File: config.mk
export PLATFORM = ihp-sg13g2
export DESIGN_NAME = line_cache
export DESIGN_NICKNAME = d
export VERILOG_FILES = /design/src/rtl/line_cache_pkg.sv /design/src/rtl/line_cache_array.sv /design/src/rtl/line_cache.sv
export SDC_FILE = /design/constraint.sdc
export NUM_CORES = 1
export LEC_CHECK = 0
export BUFFER_PORTS_ARGS = -buffer_cell sg13g2_buf_2
export CORE_MARGIN = 20
export CORE_UTILIZATION = 45
export CTS_CLUSTER_DIAMETER = 40
export DETAILED_ROUTE_END_ITERATION = 12
export HOLD_SLACK_MARGIN = 0.06
export PLACE_DENSITY = 0.67
export SLEW_MARGIN = 0
export SYNTH_ARGS = -nofsm -noshare
export SYNTH_HDL_FRONTEND = slang
export SYNTH_HIERARCHICAL = 1
export SYNTH_SLANG_ARGS = --single-unit
export TNS_END_PERCENT = 10
File: constraint.sdc
create_clock -name clk -period 3.2 [get_ports clk]
set_clock_uncertainty 0.15 [all_clocks]
set_input_delay 0.64 -clock clk [delete_from_list [all_inputs] [get_ports clk]]
set_output_delay 0.64 -clock clk [all_outputs]
set_load 0.1 [all_outputs]
File: src/rtl/line_cache_pkg.sv
// Shared types for the direct-mapped line cache: address field widths,
// byte mask and the controller state encoding.
package line_cache_pkg;

  localparam int DEF_IDX_BITS = 3;
  localparam int DEF_TAG_BITS = 12 - DEF_IDX_BITS;

  typedef logic [DEF_TAG_BITS-1:0] lc3b_c_tag;
  typedef logic [DEF_IDX_BITS-1:0] lc3b_c_index;
  typedef logic [15:0]             lc3b_mem_wmask;

  typedef enum logic [1:0] {
    ST_IDLE,
    ST_COMPARE,
    ST_WRITEBACK,
    ST_FILL
  } cache_state_t;

  function automatic logic [15:0] line_base(input logic [15:0] addr);
    return {addr[15:4], 4'h0};
  endfunction

endpackage

File: src/rtl/line_cache_array.sv
// Storage for the cache: per-set 128-bit line, tag, valid and dirty bits.
// Reads are combinational on the single index; valid/dirty clear on reset.
module cache_line_array
  import line_cache_pkg::*;
#(
  parameter int IDX_BITS = DEF_IDX_BITS
) (
  input  logic                  clk,
  input  logic                  rst,
  input  logic [IDX_BITS-1:0]   index,
  input  lc3b_mem_wmask         data_we,
  input  logic [127:0]          data_in,
  input  logic                  tag_load,
  input  logic [11-IDX_BITS:0]  tag_in,
  input  logic                  valid_load,
  input  logic                  valid_in,
  input  logic                  dirty_load,
  input  logic                  dirty_in,
  output logic [127:0]          data_out,
  output logic [11-IDX_BITS:0]  tag_out,
  output logic                  valid_out,
  output logic                  dirty_out
);

  localparam int SETS = 1 << IDX_BITS;

  logic [127:0]         data_q [SETS];
  logic [11-IDX_BITS:0] tag_q  [SETS];
  logic [SETS-1:0]      valid_q;
  logic [SETS-1:0]      dirty_q;

  // Data and tags are deliberately left out of reset; valid gates their use.
  always_ff @(posedge clk) begin
    for (int b = 0; b < 16; b++) begin
      if (data_we[b]) data_q[index][8*b +: 8] <= data_in[8*b +: 8];
    end
    if (tag_load) tag_q[index] <= tag_in;
  end

  always_ff @(posedge clk) begin
    if (rst) begin
      valid_q <= '0;
      dirty_q <= '0;
    end else begin
      if (valid_load) valid_q[index] <= valid_in;
      if (dirty_load) dirty_q[index] <= dirty_in;
    end
  end

  assign data_out  = data_q[index];
  assign tag_out   = tag_q[index];
  assign valid_out = valid_q[index];
  assign dirty_out = dirty_q[index];

endmodule

File: src/rtl/line_cache.sv
// Direct-mapped write-back, write-allocate cache controller between the CPU
// line interface and physical memory.
module line_cache
  import line_cache_pkg::*;
#(
  parameter int IDX_BITS = DEF_IDX_BITS
) (
  input  logic          clk,
  input  logic          rst,
  input  logic          mem_read,
  input  logic          mem_write,
  input  logic [15:0]   mem_byte_enable,
  input  logic [15:0]   mem_address,
  input  logic [127:0]  mem_wdata,
  output logic [127:0]  mem_rdata,
  output logic          mem_resp,
  output logic          pmem_read,
  output logic          pmem_write,
  output logic [15:0]   pmem_address,
  output logic [127:0]  pmem_wdata,
  input  logic [127:0]  pmem_rdata,
  input  logic          pmem_resp,
  output cache_state_t  dbg_state
);

  localparam int TAG_BITS = 12 - IDX_BITS;

  // Handshake: CPU holds mem_read/mem_write (and address/data) until the
  // single-cycle mem_resp; the cache holds pmem_read/pmem_write until the
  // single-cycle pmem_resp and drops the strobe on the following cycle.
  cache_state_t          state;
  logic [15:4]           line_q;
  logic [IDX_BITS-1:0]   idx;
  logic [TAG_BITS-1:0]   tag;
  logic                  req;
  logic                  hit;

  lc3b_mem_wmask         data_we;
  logic [127:0]          data_in;
  logic                  tag_load;
  logic                  valid_load;
  logic                  dirty_load;
  logic                  dirty_in;
  logic [127:0]          line_data;
  logic [TAG_BITS-1:0]   line_tag;
  logic                  line_valid;
  logic                  line_dirty;
  logic                  unused_offset;

  // The line address is captured when IDLE accepts a request so an
  // in-flight miss finishes even if the CPU withdraws.
  assign idx           = line_q[4 +: IDX_BITS];
  assign tag           = line_q[15 -: TAG_BITS];
  assign req           = mem_read | mem_write;
  assign hit           = line_valid && (line_tag == tag);
  assign unused_offset = ^mem_address[3:0];

  cache_line_array #(.IDX_BITS(IDX_BITS)) u_array (
    .clk        (clk),
    .rst        (rst),
    .index      (idx),
    .data_we    (data_we),
    .data_in    (data_in),
    .tag_load   (tag_load),
    .tag_in     (tag),
    .valid_load (valid_load),
    .valid_in   (1'b1),
    .dirty_load (dirty_load),
    .dirty_in   (dirty_in),
    .data_out   (line_data),
    .tag_out    (line_tag),
    .valid_out  (line_valid),
    .dirty_out  (line_dirty)
  );

  always_ff @(posedge clk) begin
    if (rst) begin
      state  <= ST_IDLE;
      line_q <= '0;
    end else begin
      unique case (state)
        ST_IDLE: begin
          if (req) begin
            state  <= ST_COMPARE;
            line_q <= mem_address[15:4];
          end
        end
        ST_COMPARE: begin
          if (!req || hit)                 state <= ST_IDLE;
          else if (line_valid && line_dirty) state <= ST_WRITEBACK;
          else                             state <= ST_FILL;
        end
        ST_WRITEBACK: if (pmem_resp) state <= ST_FILL;
        ST_FILL:      if (pmem_resp) state <= ST_COMPARE;
        default:      state <= ST_IDLE;
      endcase
    end
  end

  // Array update strobes; a write with an empty mask still completes but
  // leaves the line clean.
  always_comb begin
    data_we    = '0;
    data_in    = pmem_rdata;
    tag_load   = 1'b0;
    valid_load = 1'b0;
    dirty_load = 1'b0;
    dirty_in   = 1'b0;
    mem_resp   = 1'b0;
    unique case (state)
      ST_COMPARE: begin
        if (req && hit) begin
          mem_resp = 1'b1;
          if (mem_write) begin
            data_we = mem_byte_enable;
            data_in = mem_wdata;
            if (|mem_byte_enable) begin
              dirty_load = 1'b1;
              dirty_in   = 1'b1;
            end
          end
        end
      end
      ST_WRITEBACK: dirty_load = pmem_resp;
      ST_FILL: begin
        if (pmem_resp) begin
          data_we    = '1;
          tag_load   = 1'b1;
          valid_load = 1'b1;
          dirty_load = 1'b1;
        end
      end
      default: ;
    endcase
  end

  always_comb begin
    pmem_address = 16'h0000;
    unique case (state)
      ST_WRITEBACK: pmem_address = {line_tag, idx, 4'h0};
      ST_FILL:      pmem_address = line_base({line_q, 4'h0});
      default:      pmem_address = 16'h0000;
    endcase
  end

  assign pmem_read  = (state == ST_FILL);
  assign pmem_write = (state == ST_WRITEBACK);
  assign pmem_wdata = line_data;
  assign mem_rdata  = line_valid ? line_data : '0;
  assign dbg_state  = state;

endmodule

File: ihp-sg13g2_excerpts/config.mk
# Excerpt of ihp-sg13g2/config.mk
# A value set with ?= is a default, which the design's own settings replace.
export DONT_USE_CELLS += \
sg13g2_lgcp_1 \
sg13g2_sighold \
sg13g2_slgcp_1 \
sg13g2_dfrbp_2
export CORE_MARGIN ?= 17.5
export PLACE_DENSITY ?= 0.65
export MIN_ROUTING_LAYER    ?= Metal2
export MAX_ROUTING_LAYER    ?= Metal5
File: ihp-sg13g2_excerpts/tech.lef
# Excerpt of ihp-sg13g2/lef/sg13g2_tech.lef
LAYER Metal2
  TYPE ROUTING ;
  DIRECTION VERTICAL ;
  PITCH 0.48 ;
  WIDTH 0.20 ;
END Metal2
LAYER Metal3
  TYPE ROUTING ;
  DIRECTION HORIZONTAL ;
  PITCH 0.42 ;
  WIDTH 0.20 ;
END Metal3
LAYER Metal4
  TYPE ROUTING ;
  DIRECTION VERTICAL ;
  PITCH 0.48 ;
  WIDTH 0.20 ;
END Metal4
LAYER Metal5
  TYPE ROUTING ;
  DIRECTION HORIZONTAL ;
  PITCH 0.42 ;
  WIDTH 0.20 ;
END Metal5
# Excerpt of ihp-sg13g2/lef/sg13g2_stdcell.lef
SITE CoreSite
  CLASS CORE ;
  SIZE 0.48 BY 3.78 ;
END CoreSite
File: ihp-sg13g2_excerpts/setRC.tcl
# Excerpt of ihp-sg13g2/setRC.tcl
# kohm/um and pF/um, for estimates until the routed wires are extracted.
set_layer_rc -layer Metal2 -resistance 2.53519E-03 -capacitance 1.69121E-04
set_layer_rc -layer Metal3 -resistance 1.54329E-03 -capacitance 1.82832E-04
set_layer_rc -layer Metal4 -resistance 6.31424E-04 -capacitance 1.66454E-04
set_layer_rc -layer Metal5 -resistance 6.84051E-04 -capacitance 8.57431E-05
set_wire_rc -signal -resistance 2.07259E-03 -capacitance 1.73072E-04
set_wire_rc -clock -resistance 2.48603E-03 -capacitance 1.44812E-04
File: ihp-sg13g2_excerpts/cells.lib
/* Parts of the Liberty data used for synthesis and timing (excerpt, values as in the source).
   Cells: for some kinds of gate, the type with the most total area after synthesis of run 1. It
   also covers part of the worst setup path after layout of run 1. Delay tables are given for some
   arcs of that path. Other cells, attributes and tables are omitted. */
/* ihp-sg13g2/lib/sg13g2_stdcell_typ_1p20V_25C.lib */
library (sg13g2_stdcell_typ_1p20V_25C) {
  delay_model : table_lookup;
  capacitive_load_unit (1,pf);
  leakage_power_unit : "1pW";
  time_unit : "1ns";
  voltage_unit : "1V";
  input_threshold_pct_fall : 50;
  input_threshold_pct_rise : 50;
  nom_temperature : 25;
  nom_voltage : 1.2;
  output_threshold_pct_fall : 50;
  output_threshold_pct_rise : 50;
  slew_lower_threshold_pct_fall : 20;
  slew_lower_threshold_pct_rise : 20;
  slew_upper_threshold_pct_fall : 80;
  slew_upper_threshold_pct_rise : 80;
  operating_conditions (sg13g2_stdcell_typ_1p20V_25C) {
    process : 1;
    temperature : 25;
    voltage : 1.2;
  }
  lu_table_template (TIMING_DELAY_7x7ds1) {
    variable_1 : input_net_transition;
    variable_2 : total_output_net_capacitance;
  }
  cell (sg13g2_a221oi_1) {
    area : 14.5152;
    cell_leakage_power : 157.856;
    pin (Y) {
      direction : "output";
      function : "!((A1*A2)+(B1*B2)+C1)";
      max_capacitance : 0.3;
    }
    pin (A1) {
      direction : "input";
      capacitance : 0.00296655;
    }
    pin (A2) {
      direction : "input";
      capacitance : 0.00300247;
    }
    pin (B1) {
      direction : "input";
      capacitance : 0.00292453;
    }
    pin (B2) {
      direction : "input";
      capacitance : 0.00302059;
    }
    pin (C1) {
      direction : "input";
      capacitance : 0.0028559;
    }
  }
  cell (sg13g2_buf_8) {
    area : 23.5872;
    cell_leakage_power : 692.69;
    pin (X) {
      direction : "output";
      function : "A";
      max_capacitance : 2.4;
    }
    pin (A) {
      direction : "input";
      capacitance : 0.00856578;
    }
  }
  cell (sg13g2_dfrbpq_1) {
    area : 48.9888;
    cell_leakage_power : 510.516;
    pin (Q) {
      direction : "output";
      function : "IQ";
      max_capacitance : 0.3;
    }
    pin (CLK) {
      direction : "input";
      capacitance : 0.00276968;
    }
    pin (D) {
      direction : "input";
      capacitance : 0.00141962;
    }
    pin (RESET_B) {
      direction : "input";
      capacitance : 0.00508666;
    }
    ff (IQ,IQN) {
      clear : "RESET_B'";
      clocked_on : "CLK";
      next_state : "D";
    }
  }
  cell (sg13g2_mux2_1) {
    area : 18.144;
    cell_leakage_power : 246.339;
    pin (X) {
      direction : "output";
      function : "(!S*A0)+(S*A1)";
      max_capacitance : 0.3;
    }
    pin (A0) {
      direction : "input";
      capacitance : 0.00278055;
    }
    pin (A1) {
      direction : "input";
      capacitance : 0.00288461;
    }
    pin (S) {
      direction : "input";
      capacitance : 0.00505031;
    }
  }
  cell (sg13g2_nand4_1) {
    area : 10.8864;
    pin (Y) {
      direction : "output";
      function : "!(A*B*C*D)";
      max_capacitance : 0.3;
      timing () {
        related_pin : "A";
        timing_sense : negative_unate;
        timing_type : combinational;
        cell_fall (TIMING_DELAY_7x7ds1) {
          index_1 ("0.0186, 0.0966, 0.174, 0.3294, 0.6408, 1.263, 2.5074");
          index_2 ("0.001, 0.0234, 0.039, 0.0648, 0.108, 0.18, 0.3");
          values ( \
            "0.0571422, 0.23621, 0.358715, 0.560983, 0.899797, 1.46363, 2.40448", \
            "0.0832838, 0.269501, 0.392465, 0.595222, 0.934148, 1.49842, 2.43911", \
            "0.101703, 0.302745, 0.426483, 0.629321, 0.968394, 1.53301, 2.47339", \
            "0.128065, 0.362824, 0.492718, 0.69756, 1.03638, 1.60097, 2.54196", \
            "0.166688, 0.458366, 0.607765, 0.829731, 1.17673, 1.74079, 2.68016", \
            "0.222943, 0.598115, 0.783269, 1.04512, 1.43144, 2.02012, 2.9652", \
            "0.306275, 0.798252, 1.03454, 1.36326, 1.83016, 2.50546, 3.51282" \
          );
        }
      }
    }
    pin (A) {
      direction : "input";
      capacitance : 0.00287103;
    }
    pin (B) {
      direction : "input";
      capacitance : 0.00301034;
    }
    pin (C) {
      direction : "input";
      capacitance : 0.00302907;
    }
    pin (D) {
      direction : "input";
      capacitance : 0.00299934;
    }
  }
  cell (sg13g2_nor2_1) {
    area : 7.2576;
    pin (Y) {
      direction : "output";
      function : "!(A+B)";
      max_capacitance : 0.3;
      timing () {
        related_pin : "B";
        timing_sense : negative_unate;
        timing_type : combinational;
        cell_rise (TIMING_DELAY_7x7ds1) {
          index_1 ("0.0186, 0.0966, 0.174, 0.3294, 0.6408, 1.263, 2.5074");
          index_2 ("0.001, 0.0234, 0.039, 0.0648, 0.108, 0.18, 0.3");
          values ( \
            "0.0354437, 0.167884, 0.257977, 0.406183, 0.654438, 1.06774, 1.75696", \
            "0.0583183, 0.203188, 0.293381, 0.442158, 0.690831, 1.10461, 1.79402", \
            "0.0706742, 0.236449, 0.327929, 0.476635, 0.725244, 1.14, 1.82824", \
            "0.0875366, 0.294866, 0.395804, 0.54924, 0.798443, 1.21217, 1.90141", \
            "0.110238, 0.382659, 0.507416, 0.682432, 0.944948, 1.36212, 2.05097", \
            "0.139966, 0.503209, 0.664244, 0.885028, 1.19355, 1.64636, 2.34522", \
            "0.178398, 0.659607, 0.878351, 1.16965, 1.5666, 2.11326, 2.89652" \
          );
        }
      }
    }
    pin (A) {
      direction : "input";
      capacitance : 0.00304068;
    }
    pin (B) {
      direction : "input";
      capacitance : 0.00291906;
    }
  }
}
The excerpt's cells in the synthesized netlist of run 1
{ "synth_cells_by_type": {"columns": ["lib_cell", "n", "area_um2"], "rows": [
  ["dfrbpq_1", 1126, 55161.4],
  ["mux2_1", 1378, 25002.4],
  ["buf_8", 148, 3490.9],
  ["a221oi_1", 126, 1828.9],
  ["nor2_1", 68, 493.5],
  ["nand4_1", 11, 119.8],
  ["other types (30)", 1221, 16025.8],
  ["all cells", 4078, 102122.7]
]} }

Slew, load and delay along the final worst setup path of run 1
With extracted wires. A load is pins plus wire; the timer also models wire resistance, so a delay can differ from the table's value at that load.
{ "layout_path_start": {"kind": "register to output", "launch_clk_at_ns": 0.4233} }
{ "layout_path_arcs": {"columns": ["lib_cell", "pins", "edge_in_out", "input_wire_delay_ns", "input_transition_ns", "load_pF", "arc_delay_ns"], "rows": [
  ["dfrbpq_1", "CLK to Q", "rise to rise", 0.0000, 0.0219, 0.0162, 0.2020],
  ["buf_4", "A to X", "rise to rise", 0.0003, 0.0738, 0.0593, 0.1472],
  ["buf_4", "A to X", "rise to rise", 0.0024, 0.0746, 0.0596, 0.1487],
  ["nand2_2", "A to Y", "rise to fall", 0.0005, 0.0749, 0.0216, 0.0945],
  ["nor2_1", "B to Y", "fall to rise", 0.0006, 0.0813, 0.0083, 0.1000],
  ["buf_4", "A to X", "rise to rise", 0.0001, 0.0921, 0.0572, 0.1559],
  ["a22oi_1", "A2 to Y", "rise to fall", 0.0019, 0.0728, 0.0094, 0.1067],
  ["nand2b_2", "B to Y", "fall to rise", 0.0001, 0.0810, 0.0286, 0.0860],
  ["xnor2_1", "B to Y", "rise to rise", 0.0008, 0.0763, 0.0091, 0.1183],
  ["nand4_1", "A to Y", "rise to fall", 0.0001, 0.1117, 0.0124, 0.1829],
  ["nor4_2", "C to Y", "fall to rise", 0.0002, 0.1732, 0.0285, 0.3020],
  ["buf_16", "A to X", "rise to rise", 0.0007, 0.2936, 0.1073, 0.1674]
]} }
{ "layout_path_end": {"arrival_time_ns": 2.2447, "required_time_ns": 2.4100, "slack_ns": 0.1653} }

==> results.yml, run 1 <==
outcome:
  status: "complete, but fails checks"
  failed_checks: "fanout limit"
final_layout:
  multiInputGateArea_um2: 39800
  fin_cells: 6280
  drive_gt1_share_pct: 22.8
  nFillCells: 10300
  fin_nets: 6397
  antenna_cells: 0
  mostFrequentLayoutCells: "mux2_1, tiehi, dfrbpq_1, buf_16, buf_2"
  synthToLayoutAreaGrowth_pct: 35.0
  final-seq-area_um2: 55200
  fin_util_pct: 61.3
  final_common_cell: "mux2_1"
critical_path:
  startpoint_type: "flip-flop"
  regToRegSetupSlack_ns: 0.27
  reg2reg_to: "u_array/data_q[2][17]$_DFFE_PP_"
  crit_arrival_ns: 2.24
  critPathKind: "flip-flop to output pin"
  critPathRequiredTime_ns: 2.41
  crit_fanout: 8
  crit_path_end_kind: "output pin"
  worst_r2r_path_depth: 18
  rr_startpoint: "line_q[6]$_SDFFE_PP0P_"
clock_network:
  cts_buffer_depth: 4
  cts.sinks: 1126
  cts_tree: "built"
  htreeDepth: 5
  insertion_delay_ns: 0.43
  clkSlewWorstSetupHoldPaths_ns: 0.02
  cts_hold_buffers: 0
  cts-root-buf: "buf_16"
  cts-buffers-inserted: 273
floorplan:
  initial_core_util_pct: 45.4
  taps: 0
  rows: 125
  die_x_um: 516
  die_area_um2: 267000
  ios: 570
  core_area_um2: 225000
  fp.dieH_um: 516
synth:
  yosysWarningCount: 4
  syn_inst: 4078
  synth_top_area_cell: "dfrbpq_1"
  yosysSeqAreaShare_pct: 54.0
  synth.area.top_cells: "dfrbpq_1, mux2_1, mux4_1"
  ys_types: 36
  synth_flop_cell: "dfrbpq_1"
  netlist.area_leader.share_pct: 54.0
  synth_seq_cells: 1126
  syn_area_um2: 102000
  avgSynthCellArea_um2: 25.0
detailed_routing:
  route.vias.total: 35900
  drc: 0
  drtIter0Drc: 1551
  viasPerCell: 5.72
  metal3WireLength_um: 101000
  routed_wl_um: 218000
  metal2_length_um: 114000
  first_pass_iters: 5
  drtAntennaViolNets: 0
  routed-wl-metal4_um: 2760
  wl_per_cell_um: 34.8
timing:
  period_share_pct: 94.8
  drv_slew: 0
  max_freq_mhz: 330
  drv_fanout: 1
  setup_tns_ns: 0
  slew_headroom_pct: 80.3
  rsz0062_at_grt: "yes"
  tightest_slew_ns: 0.494
  fin_crit_ns: 3.03
  hold_viol_final: 0
  final-setup-viol-count: 0
grt:
  grt_pass1_vias: 39700
  grt_pass1_wl_um: 319000
  track_usage_pct: 10.3
  antenna_found_initial: 0
  overflow: 0
  grt_max_degree: 17
placement:
  routabilityCongestion: 0.527
  dp.final_hpwl_um: 163000
  dp_cells: 5788
  io_buffer_count: 561
power_and_ir_drop:
  power_density_nw_per_um2: 399
  max-vdd-ir-drop_uv: 8450
  total_leakage_power_nw: 6840
min_path:
  min_to: "u_array/valid_q[0]$_SDFFE_PP0P_"
  hold_depth: 2
  hp-start: "u_array/valid_q[0]$_SDFFE_PP0P_"
  holdCritPathClass: "flip-flop to flip-flop"
job:
  drv_cap: 0
synthesized netlist by cell type (all sizes together), types with 5 or more instances:
library cell / instances
mux2: 1384
nor3: 5
nand2: 52
nor4: 7
dfrbpq: 1126
xnor2: 9
nor2: 133
a221oi: 126
o21ai: 76
buf: 487
a21o: 46
mux4: 124
a21oi: 59
or2: 50
nand3: 26
nor2b: 21
nand2b: 61
nand4: 11
a22oi: 116
and2: 149
where the power goes:
group / switching (mW) / total, mW / internal, mW
logic: 6.29 / 12.1 / 5.80
registers: 0.854 / 23.5 / 22.6
clock network: 5.61 / 19.5 / 13.9
total: 12.8 / 55.1 / 42.3
cell type report:
class	count	share of cell area (%)
inverter	4	0.0171
clock inverter	133	0.725
tie	1131	5.95
timing repair buffer	1110	14.5
clock buffer	318	9.96
multi-input combinational	2458	28.8
sequential	1126	40.0
state kept, by name, summed over array words and instances (netlist names):
| register | count |
|---|---|
| dbg_state | 2 |
| line_q | 12 |
| u_array/data_q | 1024 |
| u_array/dirty_q | 8 |
| u_array/tag_q | 72 |
| u_array/valid_q | 8 |
metrics by stage:
step	setup slack, ns	hold slack (ns)	total power, mW	cell area (µm²)
6_report	0.165	0.158	55.1	138000
5_1_grt	-0.0791	0.114	56.5	138000
4_1_cts	-0.00311	0.107	55.1	138000
3_5_place_dp	-0.260	0.151	35.5	122000
3_3_place_gp	0.00833	0.145	35.3	122000
2_1_floorplan	0.336	0.126	30.7	110000
kinds of logic after synthesis:
kind of cell	count (synthesis)	synth area share, %
multiplexers	1508	29.2
flip-flops	1126	54.0
AND/OR/NAND/NOR	518	4.67
buffers and inverters	491	7.15
AO/OA/AOI/OAI	423	4.79
XOR/XNOR	9	0.128
other	3	0.0213
worst max-delay path, stage by stage, from the launching register on:
cell      delay [ns]
dfrbpq_1        0.20
buf_4           0.15
buf_4           0.15
nand2_2         0.09
nor2_1          0.10
buf_4           0.16
a22oi_1         0.11
nand2b_2        0.09
xnor2_1         0.12
nand4_1         0.18
nor4_2          0.30
buf_16          0.17
metal layers:
| layer | track usage (%) | vias to the layer above | part of all wire, % |
|---|---|---|---|
| Metal5 | 0 | - | 0.0032 |
| Metal4 | 0.138 | 4 | 1.3 |
| Metal3 | 17.7 | 365 | 46 |
| Metal2 | 24.1 | 16700 | 52 |
| Metal1 | - | 18900 | - |
worst max-delay path by stage:
| stage | cells after the start | slack, ns | end | from |
|---|---|---|---|---|
| 2_1_floorplan | 9 | 0.34 | mem_rdata[109] | line_q[5]$_SDFFE_PP0P_ |
| 3_3_place_gp | 13 | 0.008 | u_array/data_q[2][56]$_DFFE_PP_ | line_q[6]$_SDFFE_PP0P_ |
| 3_5_place_dp | 15 | -0.26 | u_array/data_q[2][17]$_DFFE_PP_ | line_q[6]$_SDFFE_PP0P_ |
| 4_1_cts | 9 | -0.003 | mem_rdata[85] | line_q[6]$_SDFFE_PP0P_ |
| 5_1_grt | 11 | -0.08 | mem_resp | line_q[6]$_SDFFE_PP0P_ |
| 6_report | 11 | 0.17 | mem_resp | line_q[6]$_SDFFE_PP0P_ |
repair_timing:
item,in CTS,in global routing
gates resized for setup,102,79
endpoints found under the setup margin,501,266
pin swaps,16,10
setup buffers,32,9
Power figures use the tool's default switching activity.
==> run 2: changes to the inputs <==
Settings changed: ABC_AREA set to 0, RECOVER_POWER set to 50.
==> results.yml, run 2 (same netlist as run 1, synthesis figures left out) <==
outcome:
  status: "complete, but fails checks"
  failed_checks: "fanout limit"
final_layout:
  regMostFlops: "u_array/data_q"
  top_regs: "u_array/data_q (1024), u_array/tag_q (72), line_q (12)"
  largest_register_ffs: 1024
  antenna_cells: 0
  synthToLayoutAreaGrowth_pct: 35.0
  nFillCells: 10300
  final_common_cell: "mux2_1"
  fin_nets: 6397
  drive_gt1_share_pct: 22.7
  finalInstanceArea_um2: 138000
  mostFrequentLayoutCells: "mux2_1, tiehi, dfrbpq_1, buf_16, buf_2"
critical_path:
  cp_common_cell: "buf_4"
  startpoint_type: "flip-flop"
  critPathRequiredTime_ns: 2.41
  worst_path_max_delay_cell: "nor4_2"
  regToRegSetupSlack_ns: 0.27
  critPathKind: "flip-flop to output pin"
  slowest_delay_ns: 0.30
  crit_path_end_kind: "output pin"
  path_cells: "buf_4 -> buf_4 -> nand2_2 -> nor2_1 -> buf_4 -> a22oi_1 -> nand2b_2 -> xnor2_1 -> nand4_1 -> nor4_2 -> buf_16"
  crit_arrival_ns: 2.24
  crit_fanout: 8
power_and_ir_drop:
  total_power_mw: 55.1
  combPwrFrac_pct: 22.0
  total_leakage_power_nw: 6840
  p_sw_mw: 12.8
  max-vdd-ir-drop_uv: 8450
  sw_frac_of_total_pct: 23.2
  power_density_nw_per_um2: 399
  pwr-share-clk_pct: 35.5
  p_int_mw: 42.3
  sequentialPowerShare_pct: 42.6
floorplan:
  core_area_um2: 225000
  fp.dieH_um: 516
  rows: 125
  die_x_um: 516
  initial_core_util_pct: 45.4
  taps: 0
  die_area_um2: 267000
  ios: 570
detailed_routing:
  routed_wl_um: 218000
  drtIter0Drc: 1539
  drc: 0
  first_pass_iters: 5
  route.vias.total: 35900
  viasPerCell: 5.72
  drtAntennaViolNets: 0
  wl_per_cell_um: 34.8
clock_network:
  cts-root-buf: "buf_16"
  cts.sinks: 1126
  clkSlewWorstSetupHoldPaths_ns: 0.02
  cts-buffers-inserted: 273
  insertion_delay_ns: 0.43
  cts_buffer_depth: 4
  cts_hold_buffers: 0
  cts_tree: "built"
  htreeDepth: 5
timing:
  slew_headroom_pct: 80.4
  drv_fanout: 1
  tightest_slew_ns: 0.492
  rsz0062_at_grt: "yes"
  hold_viol_final: 0
  period_share_pct: 94.8
  hold_ws_ns: 0.158
  final-setup-viol-count: 0
  drv_slew: 0
  worst_slack_ns: 0.165
  max_freq_mhz: 330
  fin_crit_ns: 3.03
placement:
  dp_slack_ns: -0.260
  routabilityCongestion: 0.527
  io_buffer_count: 561
  dp.final_hpwl_um: 163000
  dpl-instance-area_um2: 122000
grt:
  grtUsagemetal2_pct: 24.1
  overflow: 0
  grt_busiest_layer: "Metal2"
  antenna_found_initial: 0
  grt_pass1_vias: 39700
  track_usage_pct: 10.3
  grtUsagemetal3_pct: 17.7
  use_metal4_pct: 0.138
  grt_max_degree: 17
  grt_pass1_wl_um: 319000
job:
  drv_cap: 0
min_path:
  holdCritPathClass: "flip-flop to flip-flop"
## run 2: changes by cell type in the layout (fill, tap and decap cells not counted)
| cell | change |
|---|---|
| nor2_2 | -1 |
| or2_1 | +1 |
| or2_2 | -1 |
| nor2_1 | +1 |
## run 2: path summary, 6_finish.rpt
kind                                        start                         endpoint  cells past startpoint
setup / recovery           line_q[6]$_SDFFE_PP0P_                         mem_resp                     11
hold / removal    u_array/valid_q[0]$_SDFFE_PP0P_  u_array/valid_q[0]$_SDFFE_PP0P_                      2
setup reg to reg           line_q[6]$_SDFFE_PP0P_  u_array/data_q[2][17]$_DFFE_PP_                     18
hold reg to reg   u_array/valid_q[0]$_SDFFE_PP0P_  u_array/valid_q[0]$_SDFFE_PP0P_                      2
## run 2: critical path: cells and delay by family (launching register included)
family                    cells  cell delay, ns
buffers and inverters         4            0.63
DFF                           1            0.20
xor gates and xnor gates      1            0.12
AOI/OAI and AO/OA             1            0.11
and+or+nand+nor               5            0.76
## run 2: layout make-up
cell class | instances | area (µm²) | share of cell area, %
clock buffer | 318 | 13700 | 9.96
clock inverter | 133 | 1000 | 0.725
inverter | 4 | 23.6 | 0.0171
multi-input combinational | 2458 | 39800 | 28.8
sequential | 1126 | 55200 | 40.0
tie | 1131 | 8210 | 5.95
timing repair buffer | 1110 | 20000 | 14.5
## run 2: repair_timing
action / 4_1_cts / 5_1_grt
pin swaps: 16 / 10
gates resized for setup: 102 / 79
gates cloned: 0 / 0
setup buffers: 32 / 9
setup endpoints to repair: 501 / 266
## run 2: metrics by stage
| stage | utilization (%) | TNS [ns] | std cells |
|---|---|---|---|
| 2_1_floorplan | - | 0 | 5206 |
| 3_3_place_gp | 54.3 | 0 | 5786 |
| 3_5_place_dp | 54.3 | -17.19 | 5788 |
| 4_1_cts | 61.1 | -0.00311 | 6271 |
| 5_1_grt | 61.3 | -0.499 | 6280 |
| 6_report | 61.3 | 0 | 6280 |
## run 2: power groups by stage
stage / logic [mW] / registers [mW] / clock network (mW)
final: 12.1 / 23.5 / 19.5
after global routing: 12.7 / 23.6 / 20.2
after CTS: 12.1 / 23.5 / 19.6
after detailed placement: 11.9 / 23.6 / 0
after global placement: 11.8 / 23.5 / 0
after floorplan: 7.39 / 23.3 / 0
## run 2: layer usage
layer   routed length, µm  vias to the layer above
Metal5                  7                        -
Metal4               2830                        4
Metal3             101000                      365
Metal2             114000                    16700
Metal1                  -                    18900
